===== src/rtl/mm_pkg.sv =====
// Shared MasterMind definitions: code geometry, colour/code types and the code-generator FSM states.
// Game control and feedback scoring import the same package.
package mm_pkg;

    localparam int unsigned PEGS   = 4;
    localparam int unsigned COLORS = 6;
    localparam int unsigned CW     = $clog2(COLORS);

    typedef logic [CW-1:0]      color_t;
    typedef color_t [PEGS-1:0]  code_t;

    typedef enum logic [1:0] {
        StIdle,
        StReq,
        StCheck,
        StDone
    } gen_state_e;

endpackage


===== src/rtl/color_reduce.sv =====
// Maps one 32-bit RNG word to a colour in [0, COLORS) without modulo bias.
// Words at or above the largest multiple of COLORS are flagged out of range.
module color_reduce
    import mm_pkg::*;
(
    input  logic [31:0] rng_res,
    output color_t      colour,
    output logic        in_range
);

    localparam logic [63:0] SPAN  = 64'd1 << 32;
    // 33 bits so that COLORS a power of two gives LIMIT = 2^32 (everything in range)
    localparam logic [32:0] LIMIT = 33'((SPAN / 64'(COLORS)) * 64'(COLORS));

    always_comb begin
        in_range = ({1'b0, rng_res} < LIMIT);
        colour   = color_t'(rng_res % 32'(COLORS));
    end

endmodule


===== src/rtl/secret_code_gen.sv =====
// Builds the secret code peg by peg from RNG draws, with optional distinct-colour rejection
// and a deterministic fallback once a peg has used up its draw budget.
module secret_code_gen
    import mm_pkg::*;
#(
    parameter int unsigned ALLOW_REPEAT = 1,
    parameter int unsigned MAX_TRIES    = 256
) (
    input  logic                 clk,
    input  logic                 rst_n,
    input  logic                 start,
    output logic                 rng_en,
    input  logic [31:0]          rng_res,
    output logic                 busy,
    output logic [PEGS*CW-1:0]   code,
    output logic                 code_valid
);

    localparam int unsigned   TW       = (MAX_TRIES > 1) ? $clog2(MAX_TRIES) : 1;
    localparam int unsigned   PW       = (PEGS > 1) ? $clog2(PEGS) : 1;
    localparam logic [TW-1:0] TRY_LAST = TW'(MAX_TRIES - 1);
    localparam logic [PW-1:0] PEG_LAST = PW'(PEGS - 1);
    localparam logic          UNIQUE   = (ALLOW_REPEAT == 0);

    gen_state_e    state_q, state_d;
    code_t         code_q, code_d;
    logic          code_valid_q, code_valid_d;
    logic [PW-1:0] peg_q, peg_d;
    logic [TW-1:0] try_q, try_d;

    color_t draw_colour;
    logic   draw_in_range;

    color_reduce u_color_reduce (
        .rng_res  (rng_res),
        .colour   (draw_colour),
        .in_range (draw_in_range)
    );

    // Colours already taken by pegs below the current index
    logic [COLORS-1:0] used;
    logic              dup_hit;
    color_t            fallback;
    logic              fallback_found;

    always_comb begin
        used = '0;
        for (int unsigned i = 0; i < PEGS; i++) begin
            if (PW'(i) < peg_q) begin
                used[code_q[PW'(i)]] = 1'b1;
            end
        end
        dup_hit = used[draw_colour];

        fallback       = '0;
        fallback_found = 1'b0;
        for (int unsigned c = 0; c < COLORS; c++) begin
            if (!fallback_found && !used[CW'(c)]) begin
                fallback       = CW'(c);
                fallback_found = 1'b1;
            end
        end
    end

    logic   reject;
    logic   take;
    color_t pick;

    always_comb begin
        state_d      = state_q;
        code_d       = code_q;
        code_valid_d = code_valid_q;
        peg_d        = peg_q;
        try_d        = try_q;
        rng_en       = 1'b0;
        busy         = 1'b0;
        reject       = 1'b0;
        take         = 1'b0;
        pick         = draw_colour;

        case (state_q)
            StIdle: begin
                if (start) begin
                    state_d      = StReq;
                    code_valid_d = 1'b0;
                    peg_d        = '0;
                    try_d        = '0;
                end
            end
            StReq: begin
                busy    = 1'b1;
                rng_en  = 1'b1;
                state_d = StCheck;
            end
            StCheck: begin
                busy   = 1'b1;
                reject = !draw_in_range || (UNIQUE && dup_hit);
                if (!reject) begin
                    take = 1'b1;
                end else if (UNIQUE && (try_q == TRY_LAST)) begin
                    take = 1'b1;
                    pick = fallback;
                end

                if (take) begin
                    code_d[peg_q] = pick;
                    try_d         = '0;
                    if (peg_q == PEG_LAST) begin
                        state_d = StDone;
                    end else begin
                        peg_d   = peg_q + 1'b1;
                        state_d = StReq;
                    end
                end else begin
                    // Saturate so an endless bias-reject run cannot wrap the counter
                    if (try_q != TRY_LAST) begin
                        try_d = try_q + 1'b1;
                    end
                    state_d = StReq;
                end
            end
            StDone: begin
                code_valid_d = 1'b1;
                state_d      = StIdle;
            end
            default: begin
                state_d = StIdle;
            end
        endcase
    end

    always_ff @(posedge clk) begin
        if (!rst_n) begin
            state_q      <= StIdle;
            code_q       <= '0;
            code_valid_q <= 1'b0;
            peg_q        <= '0;
            try_q        <= '0;
        end else begin
            state_q      <= state_d;
            code_q       <= code_d;
            code_valid_q <= code_valid_d;
            peg_q        <= peg_d;
            try_q        <= try_d;
        end
    end

    assign code       = code_q;
    assign code_valid = code_valid_q;

endmodule


===== config.mk =====
export PLATFORM = asap7
export DESIGN_NAME = secret_code_gen
export DESIGN_NICKNAME = d
export VERILOG_FILES = /design/src/rtl/mm_pkg.sv /design/src/rtl/color_reduce.sv /design/src/rtl/secret_code_gen.sv
export SDC_FILE = /design/constraint.sdc
export NUM_CORES = 1
export LEC_CHECK = 0
export BUFFER_PORTS_ARGS = -buffer_cell BUFx2_ASAP7_75t_R
export CAP_MARGIN = 20
export CORE_UTILIZATION = 65
export CORNER = BC
export CTS_BUF_LIST = BUFx2_ASAP7_75t_R BUFx4_ASAP7_75t_R BUFx8_ASAP7_75t_R
export CTS_CLUSTER_DIAMETER = 15
export DETAILED_ROUTE_END_ITERATION = 8
export PLACE_DENSITY = 0.89
export SLEW_MARGIN = 25
export SYNTH_ARGS = -nofsm -noshare
export SYNTH_HDL_FRONTEND = slang
export SYNTH_HIERARCHICAL = 1
export SYNTH_MINIMUM_KEEP_SIZE = 0
export SYNTH_SLANG_ARGS = --single-unit

===== constraint.sdc =====
# times in ps, capacitances in fF
create_clock -name clk -period 2610 [get_ports clk]
set_input_delay 522 -clock clk [delete_from_list [all_inputs] [get_ports clk]]
set_output_delay 522 -clock clk [all_outputs]
set_load 1 [all_outputs]

Yosys cells after proc, flatten, opt, wreduce, memory -nomap -nowiden
Cells that the tools add are included.
{"block": "op_classes", "addsub": 1, "div": 1, "magnitude_cmp": 3, "n_eq_ne": 7, "muxes": 17, "reduce_logical": 8}
{"cell": "less-than comparator 32 bit (second input constant)", "count": 1}
{"cell": "remainder unit 32 x 3 -> 32 bit (second input constant)", "count": 1}
{"cell": "bitwise mux 12 bit", "count": 1}
{"cell": "2-to-1 mux 2 bit", "count": 6}
{"cell": "case mux 2 bit (4 select lines)", "count": 1}
{"cell": "demux 3 bit (select 2 bit)", "count": 1}
{"cell": "equality test 2 bit (second input constant)", "count": 3}
{"cell": "inequality test 2 bit (second input constant)", "count": 3}
{"cell": "2-to-1 mux 1 bit", "count": 5}
{"cell": "case mux 2 bit (2 select lines)", "count": 1}
{"cell": "AND reduction 2 bit", "count": 2}
{"cell": "AND reduction 4 bit", "count": 1}
{"cell": "nonzero test 2 bit", "count": 2}
{"cell": "less-than comparator 2 x 3 -> 1 bit (second input constant)", "count": 1}
{"cell": "2-to-1 mux 3 bit", "count": 1}
{"cell": "adder 2 x 1 -> 2 bit (second input constant)", "count": 1}
{"cell": "equality test 2 x 1 -> 1 bit (second input constant)", "count": 1}
{"cell": ">= comparator 2 x 1 -> 1 bit (second input constant)", "count": 1}
{"cell": "logical NOT 2 bit", "count": 1}
{"cell": "case mux 1 bit (2 select lines)", "count": 1}
{"cell": "OR reduction 2 bit", "count": 1}
{"cell": "logical AND 1 bit", "count": 1}
{"block": "word_totals", "ff_bits": 17, "inputBits": 35, "output_inout_bits": 15, "elab_cells": 44}

Depth between registers and ports, before layout
Gate-level depths: netlist of the first run.
{"block": "depth", "ltp_word": 5, "ltp_mapped": 32, "mapped_depth_nobuf": 26}

Modules after synthesis
Netlist of the first run, hierarchy kept.
{"module": "color_reduce", "n_inst": 1, "cells_per_inst": 448, "area_per_inst_um2": 46.671, "seq_area_each_um2": 0.000}
{"module": "secret_code_gen", "n_inst": 1, "cells_per_inst": 87, "area_per_inst_um2": 10.920, "seq_area_each_um2": 4.957}

Worst setup path after synthesis of the first run
OpenSTA, ideal clock, no wires.
{"block": "synth_timing", "path_kind": "input-to-reg", "start": "input port rng_res[31]", "end": "register code_q (netlist bit code[11])", "setup_ps": 10.1, "arrival_time_ps": 1220.0, "required_time_ps": 2599.9, "slack_ps": 1379.9, "path_stages": 31, "path_buffers": 5, "cell_sequence": "BUFx6f -> XOR2x2 -> AND2x2 -> OR4x1 -> BUFx6f -> NAND2x2 -> AND5x1 -> AOI221x1 -> OA211x2 -> OA31x2 -> OA33x2 -> BUFx6f -> OR3x2 -> NAND3x1 -> OAI21x1 -> OR3x2 -> AO221x1 -> AND4x1 -> BUFx6f -> XNOR2x2 -> AO211x2 -> AO221x1 -> AND2x2 -> BUFx4f -> AOI211x1 -> OR5x1 -> OR5x1 -> AND4x1 -> OR4x1 -> OR2x2 -> OA211x2"}
{"block": "synth_via", "elab_cells_between_ends": 6, "classes_between": "div (1); order compare (1); mux (3); reduce/logical (1)"}
{"element": "from (decl)", "line_no": "secret_code_gen.sv:13", "text": "input logic [31:0] rng_res,"}
{"element": "remainder unit 32 x 3 -> 32 bit", "line_no": "color_reduce.sv:17", "text": "colour = color_t'(rng_res % 32'(COLORS));"}
{"element": "via draw_colour[2]", "line_no": "secret_code_gen.sv:31", "text": "color_t draw_colour;"}
{"element": "bitwise mux 12 bit", "line_no": "secret_code_gen.sv:106", "text": "code_d[peg_q] = pick;"}
{"element": "to (signal assigned)", "line_no": "secret_code_gen.sv:141", "text": "code_q <= code_d;"}
{"element": "to (decl)", "line_no": "secret_code_gen.sv:26", "text": "code_t code_q, code_d;"}
The timed path passes the listed nets, and every way through them passes these cells. The select of a mux whose other input is x is not followed.
A chain may end at the register's enable or synchronous reset.

Worst setup path in the final report of the first run
{"block": "layout_timing", "start": "input port rng_res[29]", "end": "register code_q (netlist bit code[11])"}
The elaborated chain is that of the path after synthesis.

==> results of run 1 <==
power by group:
part	total (uW)	switching (uW)	internal (uW)
Clock	5.18	3.13	2.05
Sequential	10.4	0.312	10.1
Combinational	40.6	23.5	17.1
sequential cells by signal, summed over array words and instances, names as in the netlist:
register / cells
state_q: 2
peg_q: 2
code: 12
code_valid: 1
stage by stage:
step                area, um^2  hold slack [ps]
floorplan                57.59            52.50
global placement         59.18            51.39
finish                   59.47            52.06
global route             59.47            53.16
CTS                      59.47            52.00
detailed placement       59.18            51.35
worst min-delay path: cells and delay by family, from the launching register on:
kind	cells	cell delay, ps
AOI/OAI and AO/OA	1	21
DFF	1	37
buffers and inverters	1	7
cells by family after synthesis:
| kind of cell | count (synthesis) | synth area share |
|---|---|---|
| xor+xnor | 19 | 0.05316 |
| flops | 17 | 0.08608 |
| compound gates | 137 | 0.3129 |
| simple gates | 255 | 0.4296 |
| buf+inv | 107 | 0.1182 |
cell usage in the layout (no fill, tap or decap), drive strengths merged, types with 16 or more instances in the layout:
master,n
NOR2,16
AND4,23
OA211,28
NAND2,41
OR3,34
AND2,31
DFFHQN,17
AO21,23
INV,64
BUF,53
AND3,46
OR4,23
per-layer routing:
layer,share of wire,vias to the layer above,global-route usage
M6,0,0,0
M4,0.11,36,0.02314
M7,0,-,0
M1,-,1996,-
M3,0.51,355,0.2131
M2,0.36,2636,0.2410
M5,0.022,0,0.01741
worst max path at each step:
stage           startpoint  endpoint  slack [ps]  cells after the start
3_3_place_gp   rng_res[29]  code[11]        1287                     27
4_1_cts        rng_res[29]  code[11]        1313                     27
6_report       rng_res[29]  code[11]        1303                     27
5_1_grt        rng_res[29]  code[11]        1282                     27
3_5_place_dp   rng_res[29]  code[11]        1271                     27
2_1_floorplan  rng_res[31]  code[11]        1380                     31
final cells by class:
class | count | area, um^2 | share of cell area
multi-input cells | 411 | 45.82 | 0.7705
inverters | 64 | 2.843 | 0.04781
well taps | 68 | 1.983 | 0.03334
clock buffers | 4 | 0.2916 | 0.004903
repair buffers | 49 | 3.572 | 0.06006
flip-flops and latches | 17 | 4.957 | 0.08335
==> results.md, run 1 <==
* Status: finished clean
* CTS tree: built
* Synth cell types at 47
* Crit Path Category: primary input to flip-flop
* Buffers plus inverters on the worst setup path at 2
* Initial Util at 0.6715
* Die span in x at 11.41 um
* Hold path depth at 2
* Worst-Skew Late Latency at 33 ps
* Post-Route WL at ~1200 um
* Max-cap check violation count at 0
* Iter 0 DRT Violations at roughly 230
* Setup ws final at 1303 ps
* Worst R2R Start: state_q[1]
* Area fraction of the dominant cell type after synthesis at 0.08608
* Final slew viol count at 0
* DRT antenna net count at 0
* Placeable core area at ~86 um^2
* Most instantiated library cell after synthesis: INVx1
* Antenna fix cells at 0
* Number of global-route vias before repair at around 4400
* RSZ-0062 raised after global routing: false
* Avg WL per Cell at approximately 1.9 um
* FP Rows at 34
* PwrDens at 944.8 nW/um^2
* Tmin final at 1307 ps
* Reg2reg end: code[2]
* Longest Clk Path Bufs at 2
* Yosys top cell by area: DFFHQNx1
* # IOs at 50
* Synth Instances at 535
* Crit end category: flip-flop
* Grt ovf at 0
* Leakage at between 0.03 and 0.04 uW
* Via count at approximately 5000
* Total GRT Usage at 0.1028
* Hold WC Path Type: flip-flop to flip-flop
* Mapped Nets at between 500 and 600
* Die Ht at about 11 um
* CP max stage cell: OR4x1
* Fillers at between 400 and 500
* CTS root buffer: BUFx2
* Tcrit/Tclk final at 0.5009
* Crit path DAT at 1340 ps
* Final hold viol count at 0
* M4 wire len at approximately 120 um
* Share of cells above drive strength 1 at 0.3339
* Warnings, synthesis at 33
* Finished Core Util at 0.6935
* First-pass GRT wire length at about 1900 um
* Worst Hold End: code[10]
* H-tree Lvls at 1
* Worst Setup Start Kind: primary input
* Slew HR at 0.7632
* Final Instance Count excl. Fillers at ~610
* Ys async rst share at 0
* Worst slew pin tran at 75.79 ps
* Number of buffers inserted by hold repair at cts at 0
* Min-delay src: code[10]
* Crit Path Max Fanout at 13
* M3 Routed Length at ~590 um
* First-pass iteration count of the detailed router at 4
* R2R setup slack at roughly 2400 ps
* CP delay by family, top: simple AND/OR/NAND/NOR gates
* # port buffers at 49
* Layout Nets at about 580
* Most frequent cells after synthesis: INVx1, AND3x1, NAND2x1
* Total power at 56.19 uW
* Seq/Total Area, Yosys at 0.08608
* Worst-path clk slew at between 20 and 25 ps
* Seq cells post-synth at 17
* # DRC at 0
* Area delta synth->final at 3.266%
* Clock skew at between 2 and 3 ps
* Main synth FF type: DFFHQNx1
* DIE AREA at between 100 and 150 um^2
* CTS resizes at 0
* FMAX at between 0.7 and 0.8 GHz
* CP max stage delay at roughly 45 ps
* Vias per cell at ~8
* # Post-CTS Setup Buffers at 0
* Place WS at approximately 1300 ps
* Register-to-Register Path Depth at 3
* Largest net degree at the start of global routing at 16
* Placer Congestion at just under 0.6
* Cts bufs inserted at 3
* Final setup TNS at 0 ps
* Mapped Area at about 58 um^2
* Clock sink total at 17
* # setup viols final at 0
* DP Cell Count at 609
* WL M2 at 414 um
* CP Data Required Time at between 2000 and 3000 ps
* Peak supply drop at 0.0003243 V
* Post-synthesis average cell area at 0.1076 um^2
* Dpl hpwl at about 910 um
* Area contributors post-synth: DFFHQNx1, AND3x1, NAND2x1
Power figures use the tool's default switching activity.
==> run 2: changes to the inputs <==
--- a/config.mk
+++ b/config.mk
@@ -5,14 +5,15 @@
 export SDC_FILE = /design/constraint.sdc
 export NUM_CORES = 1
 export LEC_CHECK = 0
+export ABC_AREA = 1
 export BUFFER_PORTS_ARGS = -buffer_cell BUFx2_ASAP7_75t_R
 export CAP_MARGIN = 20
-export CORE_UTILIZATION = 65
+export CORE_UTILIZATION = 60
 export CORNER = BC
 export CTS_BUF_LIST = BUFx2_ASAP7_75t_R BUFx4_ASAP7_75t_R BUFx8_ASAP7_75t_R
 export CTS_CLUSTER_DIAMETER = 15
 export DETAILED_ROUTE_END_ITERATION = 8
-export PLACE_DENSITY = 0.89
+export PLACE_DENSITY = 0.84
 export SLEW_MARGIN = 25
 export SYNTH_ARGS = -nofsm -noshare
 export SYNTH_HDL_FRONTEND = slang
==> constraint.sdc (replaced) <==
# times in ps, capacitances in fF
create_clock -name clk -period 1250 [get_ports clk]
set_input_delay 250 -clock clk [delete_from_list [all_inputs] [get_ports clk]]
set_output_delay 250 -clock clk [all_outputs]
set_load 1 [all_outputs]
==> results.md, run 2 <==
* Status: finished clean
* Yosys top cell by area: OAI21x1
* Finished Core Util at 0.6812 (-0.01230)
* FP Rows at 32 (-5.9%)
* RSZ-0062 raised after global routing: false
* FMAX at approximately 0.87 GHz
* Ys async rst share at 0 (unchanged)
* # port buffers at 49 (unchanged)
* Post-synthesis average cell area at 0.1113 um^2 (+3.4%)
* Final hold viol count at 0 (unchanged)
* Area delta synth->final at 9.796%
* Max-cap check violation count at 0 (unchanged)
* Mapped Area at 47.18 um^2 (-18%)
* Most instantiated library cell after synthesis: INVx1
* Max reg flops at 12 (unchanged)
* Worst R2R Start: state_q[0]
* Crit path DAT at 1169 ps (-171 ps)
* CTS root buffer: BUFx2
* Min-delay src: code[9]
* First-pass GRT wire length at 1248 um (-36%)
* Final setup TNS at 0 ps (unchanged)
* Die span in x at 10.87 um (-4.8%)
* Hold WC Path Type: flip-flop to flip-flop
* Leading cell types in the layout, fill and taps excluded: INVx1, OAI21x1, AOI21x1
* Critical path launch point: rng_res[31]
* Number of buffers inserted by hold repair at cts at 0 (unchanged)
* Dpl hpwl at 638.5 um (-30%)
* Most frequent cells after synthesis: INVx1, OAI21x1, AOI21x1
* Warnings, synthesis at 33 (unchanged)
* CTS resizes at 0 (unchanged)
* Iter 0 DRT Violations at 66 (-72%)
* Main synth FF type: DFFHQNx1
* Mapped Nets at 459 (-19%)
* H-tree Lvls at 1 (unchanged)
* Area fraction of the dominant cell type after synthesis at 0.1582 (+0.07214)
* Post-Route WL at 669 um (-42%)
* Peak supply drop at 0.0005824 V (+80%)
* Final slew viol count at 0 (unchanged)
* Cts bufs inserted at 3 (unchanged)
* Cell mode on critical path: NAND2x2
* Tcrit/Tclk final at 0.9188
* Crit end category: flip-flop
* Tmin final at about 1100 ps
* Worst Setup Start Kind: primary input
* Worst-Skew Late Latency at 33 ps (about the same)
* Number of global-route vias before repair at 3340 (-25%)
* Synth cell types at 29 (-38%)
* CP max stage cell: XOR2x2
* Via count at 3243 (-35%)
* Crit Path Category: primary input to flip-flop
* Initial Util at 0.6204 (-0.05113)
* # DRC at 0 (unchanged)
* Worst slew pin tran at 112.3 ps (+36.51 ps)
* Vias per cell at 6.130 (-25%)
* CP max stage delay at 34 ps (-11 ps)
* Seq cells post-synth at 17 (unchanged)
* # Post-CTS Setup Buffers at 0 (unchanged)
* DIE AREA at 118.1 um^2 (-9.3%)
* PwrDens at 2908 nW/um^2 (+210%)
* Largest net degree at the start of global routing at 17 (+1)
* Clock sink total at 17 (unchanged)
* Seq/Total Area, Yosys at 0.1051 (+0.01899)
* Share of cells above drive strength 1 at 0.2882 (-0.04577)
* Buffers plus inverters on the worst setup path at 14 (+12)
* Fin Hold WS at 43.51 ps (-8.546 ps)
* First-pass iteration count of the detailed router at 3 (-1)
* DRT antenna net count at 0 (unchanged)
* R2R setup slack at 1082 ps (-1364 ps)
* Fillers at 445 (-9.2%)
* Total GRT Usage at 0.07293 (-0.02989)
* Antenna fix cells at 0 (unchanged)
* CP delay by family, top: simple AND/OR/NAND/NOR gates
* CTS tree: built
* CP Data Required Time at 1271 ps (-1372 ps)
* Placeable core area at 76.05 um^2 (-11%)
* Placer Congestion at 0.5298 (-8.6%)
* Longest Clk Path Bufs at 2 (unchanged)
* Area contributors post-synth: OAI21x1, AOI21x1, DFFHQNx1
* Worst-path clk slew at 21 ps (about the same)
* Layout Nets at 501 (-14%)
* Clock skew at 1.705 ps (-1.161 ps)
* Grt ovf at 0 (unchanged)
* Crit Path Max Fanout at 6 (-7)
* Most common cell after layout, fill and taps aside: INVx1
* Die Ht at 10.87 um (-4.8%)
* Avg WL per Cell at 1.265 um (-33%)
* Synth Instances at 424 (-21%)
* Slew HR at 0.6491 (-0.1141)
* # IOs at 50 (unchanged)
* Leakage at 0.03076 uW (-22%)
* # setup viols final at 0 (unchanged)
[run 2: changes by cell type after synthesis, sizes merged, moves of 23 or more]
| cell | change |
|---|---|
| AOI21 | +52 |
| NAND2 | +43 |
| OAI21 | +55 |
| AND2 | -28 |
| NOR2 | +25 |
| BUF | -31 |
| OR3 | -31 |
| OA211 | -28 |
| AND3 | -46 |
| AO21 | -23 |
[run 2: area by class of cell]
type | count | area, um^2 | area share
Clock buffer | 4 | 0.2916 | 0.005629
Timing Repair Buffer | 49 | 3.572 | 0.06896
Multi-Input combinational cell | 310 | 37.05 | 0.7152
Tap cell | 64 | 1.866 | 0.03603
Inverter | 85 | 4.068 | 0.07853
Sequential cell | 17 | 4.957 | 0.09569
[run 2: tightest hold or removal path, delay by kind of cell, from the launching register on]
| family | cells | cell delay (ps) |
|---|---|---|
| flip-flops | 1 | 37 |
| AO/OA/AOI/OAI | 2 | 12 |
| buffers and inverters | 1 | 8 |
[run 2: worst paths after layout]
check	to	depth (start not counted)
setup / recovery	code[4]	65
hold / removal	code[9]	3
setup reg to reg	code[0]	6
hold reg to reg	code[9]	3
[run 2: cells by family after synthesis]
group	Yosys count	share of synthesized area
buffers and inverters	97	0.1097
xor gates and xnor gates	4	0.01360
DFF	17	0.1051
AOI/OAI and AO/OA	132	0.3359
and+or+nand+nor	174	0.4357
[run 2: metal layers]
layer	global-route usage	vias to the layer above	share of wire	wire length [um]
M6	0	0	0	0
M7	0	-	0	0
M3	0.1590	81	0.53	353
M4	0.009696	31	0.039	26
M1	-	1450	-	-
M5	0.02639	0	0.046	31
M2	0.1552	1681	0.39	258
[run 2: metrics by stage]
stage	instances	worst slack, ps	power (uW)	area (um^2)
floorplan	424	126.1	131.6	47.18
global placement	525	83.77	139.6	51.51
detailed placement	525	67.78	141.4	51.51
CTS	529	99.69	151.7	51.80
global route	529	57.59	157.3	51.80
finish	529	101.5	150.7	51.80
[run 2: power by group]
group | internal (uW) | total [uW] | switching [uW]
registers | 21.2 | 21.9 | 0.689
logic | 37.5 | 118 | 80.4
clock network | 4.28 | 10.9 | 6.58
total | 63.0 | 151 | 87.7
==> run 3: changes to the inputs <==
==> constraint.sdc (replaced) <==
# times in ps, capacitances in fF
create_clock -name clk -period 1300 [get_ports clk]
set_input_delay 260 -clock clk [delete_from_list [all_inputs] [get_ports clk]]
set_output_delay 260 -clock clk [all_outputs]
set_load 1 [all_outputs]
==> results.md, run 3 (same netlist as run 2, synthesis figures left out) <==
* Final Instance Count excl. Fillers at 529 (unchanged)
* RSZ-0062 raised after global routing: false
* Share of cells above drive strength 1 at 0.2882 (unchanged)
* Worst-Skew Late Latency at 33 ps (about the same)
* Clock sink total at 17 (unchanged)
* CTS root buffer: BUFx2
* Tmin final at approximately 1200 ps
* Slew HR at 0.6515 (+0.002385)
* Area taken by multi-input logic gates at 37.05 um^2 (unchanged)
* # DRC at 0 (unchanged)
* Total GRT Usage at 0.07360 (+0.0006643)
* Status: finished clean
* Crit Path Max Fanout at 6 (unchanged)
* PwrDens at 2800 nW/um^2 (-3.7%)
* Layout Nets at 501 (unchanged)
* Crit end category: flip-flop
* Grt ovf at 0 (unchanged)
* DP Cell Count at 525 (unchanged)
* Cell mode on critical path: NAND2x2
* DIE AREA at 118.1 um^2 (unchanged)
* Worst Setup Start Kind: primary input
* Buffers plus inverters on the worst setup path at 12 (-2)
* Die Ht at 10.87 um (unchanged)
* Clock skew at 1.388 ps (-0.3171 ps)
* FP Rows at 32 (unchanged)
* Fillers at 434 (-2.5%)
* Dpl hpwl at 643.1 um (+0.72%)
* First-pass GRT wire length at 1252 um (+0.32%)
* Peak supply drop at 0.0005591 V (-4.0%)
* Antenna fix cells at 0 (unchanged)
* Final hold viol count at 0 (unchanged)
* Cts bufs inserted at 3 (unchanged)
* CP max stage delay at 34 ps (about the same)
* DRT antenna net count at 0 (unchanged)
* Placer Congestion at 0.5374 (+1.4%)
* # Post-CTS Setup Buffers at 0 (unchanged)
* Vias per cell at 6.248 (+1.9%)
* CP delay by family, top: simple AND/OR/NAND/NOR gates
* CP max stage cell: XOR2x2
* Max-cap check violation count at 0 (unchanged)
* Post-Route WL at 673 um (+0.60%)
* # IOs at 50 (unchanged)
* CTS resizes at 0 (unchanged)
* Longest Clk Path Bufs at 2 (unchanged)
* Placeable core area at 76.05 um^2 (unchanged)
* Max reg flops at 12 (unchanged)
* CP Data Required Time at 1322 ps (+51 ps)
* Crit path DAT at 1181 ps (+11 ps)
* Worst-path clk slew at 22 ps (about the same)
* Crit Path Category: primary input to flip-flop
* Via count at 3305 (+1.9%)
* Hold WC Path Type: flip-flop to flip-flop
* Iter 0 DRT Violations at 38 (-42%)
* Number of buffers inserted by hold repair at cts at 0 (unchanged)
* # setup viols final at 0 (unchanged)
* First-pass iteration count of the detailed router at 4 (+1)
* Register Area at 4.957 um^2 (unchanged)
* Die span in x at 10.87 um (unchanged)
* H-tree Lvls at 1 (unchanged)
* Most common cell after layout, fill and taps aside: INVx1
* # port buffers at 49 (unchanged)
* Leakage at 0.03076 uW (unchanged)
* Tcrit/Tclk final at 0.8918
* Worst slew pin tran at 111.5 ps (-0.7634 ps)
* Leading cell types in the layout, fill and taps excluded: INVx1, OAI21x1, AOI21x1
* CTS tree: built
* Largest net degree at the start of global routing at 17 (unchanged)
* Area delta synth->final at 9.796% (unchanged)
* FMAX at 0.8626 GHz
* Final setup TNS at 0 ps (unchanged)
* Final slew viol count at 0 (unchanged)
* Initial Util at 0.6204 (unchanged)
* Number of global-route vias before repair at 3294 (-1.4%)
* Avg WL per Cell at 1.272 um (+0.60%)
[run 3: cell counts in the layout (fill, tap and decap cells not counted)]
Identical to the previous run, type by type.
[run 3: power by group]
part / total, uW / switching [uW] / internal [uW]
clock: 10.6 / 6.48 / 4.12
sequential: 21.1 / 0.660 / 20.4
combinational: 113 / 77.3 / 36.0
total: 145 / 84.5 / 60.5
[run 3: layer usage]
layer | track usage | wire length [um]
M6 | 0 | 0
M3 | 0.1608 | 357
M7 | 0 | 0
M2 | 0.1566 | 256
M4 | 0.009696 | 28
M5 | 0.02639 | 30
[run 3: through the flow]
step / hold WS, ps / utilization / instance area (um^2) / total power, uW / setup WS [ps]
floorplan: 44.32 / - / 47.18 / 126.6 / 166.1
global placement: 43.21 / 0.6773 / 51.51 / 134.4 / 123.8
detailed placement: 43.85 / 0.6773 / 51.51 / 136.0 / 108.2
CTS: 44.26 / 0.6812 / 51.80 / 145.9 / 141.7
global route: 46.19 / 0.6812 / 51.80 / 151.4 / 97.48
finish: 44.08 / 0.6812 / 51.80 / 145.0 / 140.7
[run 3: path summary, 6_finish.rpt]
kind / from / to / slack [ps] / cells after the start
worst max-delay path: rng_res[31] / code[7] / 141 / 62
worst min-delay path: code_valid / code_valid / 44 / 3
worst max register to register: state_q[0] / code[0] / 1131 / 6
worst min register to register: code_valid / code_valid / 44 / 3
[run 3: area by class of cell]
cell class	instances	share of cell area
tap	64	0.03603
timing repair buffer	49	0.06896
inverter	85	0.07853
clock buffer	4	0.005629
sequential	17	0.09569
multi-input combinational	310	0.7152
[run 3: tightest hold or removal path, delay by kind of cell, from the launching register on]
kind / cells / cell delay (ps)
flops: 1 / 37
buf+inv: 1 / 8
compound gates: 2 / 12
